`src/rtl/booth_mult_seq.sv`:
```
// Sequencer that feeds operand pairs to the Booth encoder, pulses start, waits a fixed latency and holds the product.
// Optional answer self-check against a behavioural product: define BOOTH_MULT_SELFCHECK_EN.
module booth_mult_seq #(
    parameter int MBITS     = 12,
    parameter int NBITS     = 8,
    parameter int COUNTBITS = 4,
    parameter int LATENCY   = 3
) (
    input  logic                   clk,
    input  logic                   reset,
    input  logic                   in_valid,
    output logic                   in_ready,
    input  logic [MBITS-1:0]       in_mpd,
    input  logic [NBITS-1:0]       in_mpr,
    output logic [MBITS-1:0]       mpd_o,
    output logic [NBITS-1:0]       mpr_o,
    output logic                   start_o,
    input  logic [MBITS+NBITS-1:0] answer_i,
    output logic                   out_valid,
    input  logic                   out_ready,
    output logic [MBITS+NBITS-1:0] out_prod,
    output logic                   busy,
    output logic                   err
);

    localparam int PBITS = MBITS + NBITS;

    generate
        if (LATENCY < 1 || LATENCY > (2 ** COUNTBITS) - 1) begin : g_bad_latency
            $error("booth_mult_seq: LATENCY must be in 1..2**COUNTBITS-1");
        end
        if (NBITS >= MBITS) begin : g_bad_widths
            $error("booth_mult_seq: NBITS must be smaller than MBITS");
        end
    endgenerate

    typedef enum logic [1:0] {
        IDLE,
        LAUNCH,
        WAIT,
        HOLD
    } state_t;

    state_t               state;
    logic [COUNTBITS-1:0] count;
    logic                 capture;

    assign capture  = (state == WAIT) && (count == COUNTBITS'(1));
    // Gated by reset so the port reads 0 during the reset cycle and 1 right after.
    assign in_ready = (state == IDLE) && !reset;

    always_ff @(posedge clk) begin
        if (reset) begin
            state     <= IDLE;
            count     <= '0;
            mpd_o     <= '0;
            mpr_o     <= '0;
            start_o   <= 1'b0;
            out_valid <= 1'b0;
            out_prod  <= '0;
            busy      <= 1'b0;
        end else begin
            case (state)
                IDLE: begin
                    if (in_valid && in_ready) begin
                        mpd_o   <= in_mpd;
                        mpr_o   <= in_mpr;
                        start_o <= 1'b1;
                        busy    <= 1'b1;
                        state   <= LAUNCH;
                    end
                end
                LAUNCH: begin
                    start_o <= 1'b0;
                    count   <= COUNTBITS'(LATENCY);
                    state   <= WAIT;
                end
                WAIT: begin
                    count <= count - COUNTBITS'(1);
                    if (capture) begin
                        out_prod  <= answer_i;
                        out_valid <= 1'b1;
                        state     <= HOLD;
                    end
                end
                HOLD: begin
                    if (out_ready) begin
                        out_valid <= 1'b0;
                        busy      <= 1'b0;
                        state     <= IDLE;
                    end
                end
                default: state <= IDLE;
            endcase
        end
    end

`ifdef BOOTH_MULT_SELFCHECK_EN
    logic signed [PBITS-1:0] mpd_ext;
    logic signed [PBITS-1:0] mpr_ext;
    logic signed [PBITS-1:0] shadow;

    assign mpd_ext = PBITS'($signed(mpd_o));
    assign mpr_ext = PBITS'($signed(mpr_o));
    assign shadow  = mpd_ext * mpr_ext;

    always_ff @(posedge clk) begin
        if (reset) begin
            err <= 1'b0;
        end else if (capture && (answer_i != shadow)) begin
            err <= 1'b1;
        end
    end
`else
    assign err = 1'b0;
`endif

endmodule

```
`config.mk`:
```
export PLATFORM = asap7
export DESIGN_NAME = booth_mult_seq
export DESIGN_NICKNAME = d
export VERILOG_FILES = /design/src/rtl/booth_mult_seq.sv
export SDC_FILE = /design/constraint.sdc
export NUM_CORES = 1
export LEC_CHECK = 0
export BUFFER_PORTS_ARGS = -buffer_cell BUFx2_ASAP7_75t_R
export CORE_ASPECT_RATIO = 0.6
export CORE_MARGIN = 0.5
export CORE_UTILIZATION = 44
export CORNER = TC
export DETAILED_ROUTE_END_ITERATION = 8
export PLACE_DENSITY = 0.75
export SLEW_MARGIN = 30
export SYNTH_ARGS = -nofsm -noshare
export SYNTH_HDL_FRONTEND = slang
export SYNTH_SLANG_ARGS = --single-unit
```
`constraint.sdc`:
```
# times in ps, capacitances in fF
create_clock -name clk -period 626 [get_ports clk]
set_input_delay 62.6 -clock clk [delete_from_list [all_inputs] [get_ports clk]]
set_output_delay 62.6 -clock clk [all_outputs]
set_load 10 [all_outputs]
```
==> impl_metrics.csv, run 1 <==
group,metric,value,unit
yosys,synth-main-ff-cell,"DFFHQNx1",
cts,h-tree-depth,2,
floorplanning,die_w,11.79,um
drt,drt_wl_total,501,um
drt,ant_nets,0,
grt,grt_max_degree,42,
cts,cts_buffers,5,
cts,clock_latency,57,ps
critical_path,cp-end-kind,"output port",
sta,maxSlewHeadroom,0.5388,
placed_design,dp_cells,351,
drt,drcViolationCount,0,
layout,multiInputGateArea,11.97,um2
drt,drt_pre_antenna_iters,2,
sta,fmax,3229,MHz
drt,vias_per_cell,5.903,
power,power,0.2387,mW
floorplanning,start_util,0.4603,
placed_design,post-place-ws,287.5,ps
sta,drv_slew,0,
drt,wl_per_cell,1.396,um
critical_path,crit_required,563,ps
cts,ctsResizeCount,0,
yosys,synthTopCellsByArea,"DFFHQNx1, OA211x2, OA21x2, OAI21x1, NAND2x1",
layout,area_growth,21.50,%
layout,antennaDiodeCount,0,
drt,route.m4.wl,40,um
grt,grt_pass1_vias,2106,
floorplanning,core.rowCount,23,
layout,seq_area,14.29,um2
power,power.density,6395,nW/um2
sta,period_needed,309.7,ps
yosys,synth.top_cell.area_share,0.4651,
placed_design,dpl-instance-area,36.39,um2
critical_path,crit_path_start_kind,"register",
critical_path,cp_max_fo,10,
power,p_leak,33.70,nW
yosys,syn_avg_cell_area,0.1313,um2
cts,ctsRootBufferMaster,"BUFx4",
drt,wl_m2,218,um
placed_design,gp_congestion,0.5170,
floorplanning,die_y,7.472,um
critical_path,critPathArrivalTime,247,ps
yosys,yosysMostFrequentCell,"INVx1",
sta,period_share,0.4947,
layout,post_route_cells_drive_above_1_share,0.4665,
yosys,synth.top_cells.by_count,"INVx1, DFFHQNx1, NAND2x1, OA21x2, OA211x2",
critical_path,path_class,"register to output port",
floorplanning,die_area,88.07,um2
floorplanning,fp.coreArea,66.73,um2
drt,wl_m3,211,um
placed_design,dp_hpwl,374.3,um
cts,cts.sinks,49,
sta,fin_tns_setup,0,ps
sta,rsz0062_at_grt,"false",
yosys,syn_inst,234,
flow_run,maxCapViolCount,0,
yosys,async_flop_share,0,
yosys,yosys_warnings,1,
cts,tritoncts,"done",
sta,timing.final.ws_setup,316.3,ps
yosys,ys_seq_area_frac,0.4651,
layout,final_cells,359,
yosys,yosysUniqueCellTypes,23,
layout,final_core_util,0.5593,
yosys,syn_nets,278,
cts,cts.hold.buffers_added,0,
sta,timing.hold.ws,23.53,ps
sta,setup_viol,0,
placed_design,io_buffers,87,
drt,detailroute.via_count,2119,
status,status,"finished clean",
yosys,ys_ff_latch,49,
hold_path,hp-class,"primary input to register",
layout,design_area,37.32,um2
yosys,syn_area,30.72,um2
drt,drtIter0Drc,45,
grt,grt_pass1_wl,852,um
power,max-vdd-ir-drop,3.476,mV
sta,tightest_slew,147.6,ps
yosys,synth.largest_area_cell,"DFFHQNx1",
cts,path_clk_slew,28,ps
cts,cts_setup_buffers,0,
layout,fillCellCount,357,
sta,final-hold-violation-count,0,
cts,clock_path_buffers,2,
grt,grt_overflow,0,
layout,layout.nets,356,
floorplanning,ios,89,
sta,finClkSkew,3.046,ps
grt,grt_usage,0.07317,
==> power by group <==
part           leakage, nW  total [mW]  internal [mW]  switching, mW
logic                 21.6      0.0706         0.0257         0.0449
registers             11.0       0.113          0.105        0.00778
clock network         1.17      0.0553         0.0252         0.0302
total                 33.7       0.239          0.156         0.0828
==> routing by layer <==
| metal | up-vias | part of all wire | track usage |
|---|---|---|---|
| M7 | - | 0 | 0 |
| M6 | 0 | 0 | 0 |
| M5 | 0 | 0.062 | 0.02758 |
| M4 | 60 | 0.080 | 0.02538 |
| M3 | 134 | 0.42 | 0.1240 |
| M2 | 1027 | 0.44 | 0.1856 |
| M1 | 898 | - | - |
==> logic make-up (layout without fill, tap and decap cells) <==
logic type | count (synthesis) | after routing | synth area share
compound gates | 76 | 76 | 0.2748
buf+inv | 69 | 148 | 0.1438
xor+xnor | 1 | 1 | 0.005221
other cells | 1 | 1 | 0.001424
flops | 49 | 49 | 0.4651
simple gates | 38 | 38 | 0.1096
==> cell usage in the layout, fill, tap and decap left out, drive strengths merged <==
cell	count
INV	52
BUF	96
OR3	1
AOI21	2
OA21	25
OA211	22
NOR2	3
XOR2	1
AO21	5
NAND2	26
AND4	1
AND2	1
TIELO	1
AOI211	1
OR4	2
DFFHQN	49
AND3	4
OAI21	20
AO221	1
==> flip-flops by register name (all words and copies together), names as in the netlist <==
name       cells
out_prod      20
mpd_o         12
mpr_o          8
count          4
state          2
busy           1
out_valid      1
start_o        1
==> final timing paths <==
path / startpoint / end / slack, ps / cells after the start
setup reg to reg: state[1] / state[0] / 318 / 5
hold / removal: in_mpd[11] / mpd_o[11] / 24 / 2
setup / recovery: state[0] / in_ready / 316 / 3
hold reg to reg: mpd_o[7] / mpd_o[7] / 66 / 2
==> cell type report <==
type	instances	share of cell area
sequential	49	0.3828
multi-input combinational	115	0.3207
timing repair buffer	89	0.1746
inverter	51	0.05977
tap	46	0.03594
clock buffer	7	0.02227
clock inverter	1	0.002734
tie	1	0.001172
==> critical path, stage by stage (launching register included) <==
cell and delay [ps]:
DFFHQNx1 87, NAND2x1 43, NOR2x1 16, BUFx2 43
Note: power is estimated with default switching activity, not from simulation.
==> run 2, diff against run 1 <==
Settings changed: PLACE_DENSITY 0.75 to 0.77.
Clock period 626 ps to 270 ps, I/O delays scaled along.
==> impl_metrics.csv, run 2 (same netlist as run 1, synthesis figures left out) <==
group,metric,value,unit
layout,antennaDiodeCount,0,
critical_path,critical_path.cell_chain,"NAND2x1 -> NOR2x1 -> BUFx2",
placed_design,dp_hpwl,378.7,um
critical_path,r2r-end,"mpr_o[5]",
power,power.density,13670,nW/um2
layout,post_route_cells_drive_above_1_share,0.5374,
hold_path,whs_endpoint,"mpr_o[1]",
drt,wl_m2,219,um
layout,final_common_cell,"BUFx2",
layout,largest_register,"out_prod",
placed_design,io_buffers,87,
layout,layout.nets,404,
critical_path,cp-end-kind,"output port",
drt,wl_m3,254,um
drt,drtIter0Drc,23,
hold_path,hp-class,"primary input to register",
critical_path,path_buf_inv,1,
sta,drv_slew,0,
layout,reg_top3,"out_prod (20), mpd_o (12), mpr_o (8)",
floorplanning,fp.coreArea,66.73,um2
placed_design,gp_congestion,0.5079,
sta,period_share,0.9228,
drt,detailroute.via_count,2378,
floorplanning,ios,89,
placed_design,dp_cells,356,
placed_design,post-place-ws,32.34,ps
grt,grt_pass1_vias,2347,
critical_path,cp_max_fo,6,
drt,wl_per_cell,1.334,um
critical_path,rrSetupSlack,31,ps
critical_path,reg2regPathDepth,5,
cts,h-tree-depth,2,
layout,final_core_util,0.6126,
sta,rsz0062_at_grt,"false",
layout,largest_reg_flops,20,
grt,grt_overflow,0,
floorplanning,die_area,88.07,um2
sta,setup_viol,0,
critical_path,crit_path_start_kind,"register",
drt,drt_pre_antenna_iters,3,
critical_path,crit_required,243,ps
critical_path,path_class,"register to output port",
layout,final_cells,407,
flow_run,maxCapViolCount,0,
cts,ctsRootBufferMaster,"BUFx4",
layout,layout_common_cells,"BUFx2, INVx1, DFFHQNx1, NAND2x1, OA21x2",
cts,clock_latency,58,ps
layout,fillCellCount,362,
critical_path,critical_path.top_delay_family,"flip-flops",
power,p_leak,37.44,nW
cts,clock_path_buffers,2,
cts,cts_buffers,5,
sta,timing.final.ws_setup,20.84,ps
sta,maxSlewHeadroom,0.7526,
grt,grt_usage,0.07814,
critical_path,critPathArrivalTime,222,ps
sta,finClkSkew,3.237,ps
grt,grt_pass1_wl,914,um
floorplanning,start_util,0.4603,
status,status,"finished clean",
floorplanning,die_w,11.79,um
critical_path,reg2reg_from,"state[1]",
cts,cts.sinks,49,
critical_path,cp_slowest_cell,"DFFHQNx1",
power,max-vdd-ir-drop,8.420,mV
layout,area_growth,33.08,%
sta,fmax,4013,MHz
cts,tritoncts,"done",
hold_path,hold_depth,3,
sta,fin_tns_setup,0,ps
drt,drt_wl_total,543,um
critical_path,cpPeakStageDelay,75,ps
grt,grt_max_degree,41,
cts,ctsResizeCount,0,
drt,ant_nets,0,
hold_path,hold_start,"in_mpr[1]",
floorplanning,core.rowCount,23,
drt,route.m4.wl,41,um
sta,period_needed,249.2,ps
drt,drcViolationCount,0,
cts,path_clk_slew,28,ps
sta,final-hold-violation-count,0,
floorplanning,die_y,7.472,um
critical_path,cp_num_cells,3,
drt,vias_per_cell,5.843,
sta,tightest_slew,79.18,ps
-- run 2: cell types whose count changed in the layout (fill, tap and decap cells not counted), sizes merged --
cell | previous run | this run
BUF | 96 | 143
INV | 52 | 53
-- run 2: report_power, final --
group / switching (mW) / internal [mW] / total, mW
combinational: 0.108 / 0.0685 / 0.177
clock: 0.0695 / 0.0523 / 0.122
sequential: 0.0166 / 0.243 / 0.260
total: 0.195 / 0.364 / 0.559
-- run 2: worst register-to-register path: stages (launching register included) --
cell,delay (ps)
DFFHQNx1,76
NAND2x1,28
OR3x1,39
BUFx6f,37
OAI21x1,25
OA21x2,24
-- run 2: timing repair --
item                                   in CTS  in global routing
setup buffers                               0                  0
endpoints found under the hold margin      44                  0
hold buffers                               43                  0
-- run 2: per-stage QoR --
| stage | hold WS [ps] | area, um2 | power [mW] |
|---|---|---|---|
| after floorplan | 37.60 | 30.72 | 0.4054 |
| after global placement | 54.38 | 36.89 | 0.4349 |
| after detailed placement | 54.42 | 36.89 | 0.4361 |
| after CTS | 3.643 | 40.88 | 0.5613 |
| after global routing | 2.105 | 40.88 | 0.5728 |
| final | 4.215 | 40.88 | 0.5588 |
-- run 2: routing by layer --
layer  global-route usage  part of all wire
M4                0.03323             0.076
M7                      0                 0
M6                      0                 0
M5                0.02378             0.050
M3                 0.1481              0.47
M2                 0.1785              0.40
-- run 2: area by class of cell --
class	instances	area [um2]	share of cell area
multi-input combinational	115	11.97	0.2928
sequential	49	14.29	0.3495
clock inverter	2	0.1458	0.003566
inverter	51	2.231	0.05456
timing repair buffer	137	10.15	0.2482
tap	46	1.341	0.03281
tie	1	0.04374	0.001070
clock buffer	6	0.7144	0.01748
-- run 2: worst max-delay path by stage --
stage / start / endpoint / slack (ps)
detailed placement: state[1] / mpd_o[2] / 32
CTS: state[1] / in_ready / 20
global placement: state[0] / out_prod[2] / 33
global route: state[1] / in_ready / 13
floorplan: state[0] / out_prod[1] / 46
finish: state[1] / in_ready / 21
==> run 3, diff against run 2 <==
Settings changed: CORE_UTILIZATION 44 to 45, PLACE_DENSITY 0.77 to 0.79.
==> impl_metrics.csv, run 3 (same netlist as run 1, synthesis figures left out) <==
group,metric,value,unit
grt,use_m4,0.03911,
critical_path,critical_path.cell_chain,"NAND2x1 -> NOR2x1 -> BUFx2",
floorplanning,die_w,11.67,um
sta,fin_tns_setup,0,ps
cts,tritoncts,"done",
grt,grt_usage,0.08713,
critical_path,critPathArrivalTime,228,ps
placed_design,io_buffers,87,
cts,path_clk_slew,49,ps
floorplanning,ios,89,
sta,finClkSkew,7.566,ps
cts,ctsResizeCount,0,
cts,clock_path_buffers,2,
layout,antennaDiodeCount,0,
power,power_switching,0.1977,mW
critical_path,cp_slowest_cell,"DFFHQNx1",
layout,largest_register,"out_prod",
grt,globalRoutem2Util,0.1844,
layout,layout.nets,424,
grt,use_m3,0.1617,
layout,reg_top3,"out_prod (20), mpd_o (12), mpr_o (8)",
power,pwr-share-clk,0.180,
sta,final-hold-violation-count,0,
layout,seq_area,14.29,um2
sta,maxSlewHeadroom,0.7438,
power,pwr-share-seq,0.480,
critical_path,critPathLaunch,"state[0]",
grt,grt_pass1_vias,2412,
critical_path,reg2regPathDepth,5,
power,pwr-share-comb,0.339,
power,power,0.5394,mW
layout,layout_common_cells,"BUFx2, INVx1, DFFHQNx1, NAND2x1, OA21x2",
critical_path,cp_max_fo,5,
grt,top_usage_layer,"M2",
sta,period_share,0.9426,
sta,period_needed,254.5,ps
drt,drcViolationCount,0,
drt,vias_per_cell,5.759,
cts,clock_latency,59,ps
placed_design,dp_cells,357,
drt,wl_per_cell,1.347,um
grt,grt_max_degree,41,
critical_path,crit_path_end,"in_ready",
critical_path,reg2reg_from,"state[0]",
drt,drt_pre_antenna_iters,3,
critical_path,crit_path_start_kind,"register",
grt,grt_pass1_wl,945,um
critical_path,r2r-end,"out_prod[10]",
power,power.density,12810,nW/um2
critical_path,path_class,"register to output port",
drt,drt_wl_total,575,um
drt,detailroute.via_count,2459,
critical_path,crit_required,243,ps
sta,tightest_slew,81.98,ps
power,internal-power,0.3417,mW
cts,h-tree-depth,2,
sta,setup_viol,0,
placed_design,dp_hpwl,378.5,um
cts,cts.hold.buffers_added,61,
layout,fillCellCount,342,
layout,final_common_cell,"BUFx2",
sta,drv_slew,0,
layout,final_cells,427,
grt,grt_overflow,0,
floorplanning,core.rowCount,23,
layout,post_route_cells_drive_above_1_share,0.5617,
floorplanning,start_util,0.4674,
critical_path,cpPeakStageDelay,78,ps
layout,area_growth,37.07,%
floorplanning,fp.coreArea,65.73,um2
sta,fmax,3929,MHz
status,status,"finished clean",
power,p_leak,38.34,nW
placed_design,gp_congestion,0.5216,
flow_run,maxCapViolCount,0,
hold_path,hp-class,"primary input to register",
power,max-vdd-ir-drop,7.565,mV
layout,largest_reg_flops,20,
cts,ctsRootBufferMaster,"BUFx2",
floorplanning,die_area,86.33,um2
drt,ant_nets,0,
drt,drtIter0Drc,69,
cts,cts_buffers,5,
cts,cts_setup_buffers,0,
layout,multiInputGateArea,11.97,um2
critical_path,cp-end-kind,"output port",
cts,cts.sinks,49,
sta,rsz0062_at_grt,"false",
power,swShare,0.3666,
floorplanning,die_y,7.400,um
critical_path,rrSetupSlack,19,ps
==> run 3: area by class of cell <==
type	count	share of cell area
flip-flops and latches	49	0.3393
well taps	46	0.03186
clock inverters	2	0.004155
clock buffers	6	0.01039
multi-input cells	115	0.2843
tie cells	1	0.001039
repair buffers	157	0.2760
inverters	51	0.05298
==> run 3: critical path: cells and delay by family, from the launching register on <==
family,cells,cell delay [ps]
buf+inv,1,38
flops,1,78
simple gates,2,50
==> run 3: stage by stage <==
stage	util	cell area [um2]	hold WS [ps]	worst slack [ps]
6_report	0.6406	42.11	6.470	15.50
3_5_place_dp	0.5626	36.97	54.41	30.31
2_1_floorplan	-	30.72	37.60	46.07
4_1_cts	0.6395	42.03	1.528	12.64
3_3_place_gp	0.5626	36.97	54.29	33.48
5_1_grt	0.6406	42.11	2.743	4.122
==> run 3: worst min-delay path by stage <==
| stage | startpoint | end | slack [ps] | depth (start not counted) |
|---|---|---|---|---|
| floorplan | out_ready | state[1] | 38 | 2 |
| global placement | in_mpd[7] | mpd_o[7] | 54 | 2 |
| detailed placement | in_mpr[6] | mpr_o[6] | 54 | 2 |
| CTS | in_valid | busy | 2 | 4 |
| global route | out_ready | state[1] | 3 | 4 |
| finish | out_ready | state[1] | 6 | 4 |
==> run 3: power groups by stage <==
| stage | logic (mW) | clock network, mW | registers (mW) |
|---|---|---|---|
| CTS | 0.183 | 0.0994 | 0.259 |
| finish | 0.183 | 0.0973 | 0.259 |
| global placement | 0.166 | 0 | 0.269 |
| floorplan | 0.139 | 0 | 0.267 |
| global route | 0.189 | 0.105 | 0.260 |
| detailed placement | 0.168 | 0 | 0.269 |
==> run 3: layer usage <==
layer / share of wire / vias up / wire (um)
M1: - / 1034 / -
M2: 0.39 / 1226 / 222
M3: 0.46 / 128 / 265
M4: 0.080 / 71 / 46
M5: 0.071 / 0 / 41
M6: 0 / 0 / 0
M7: 0 / - / 0
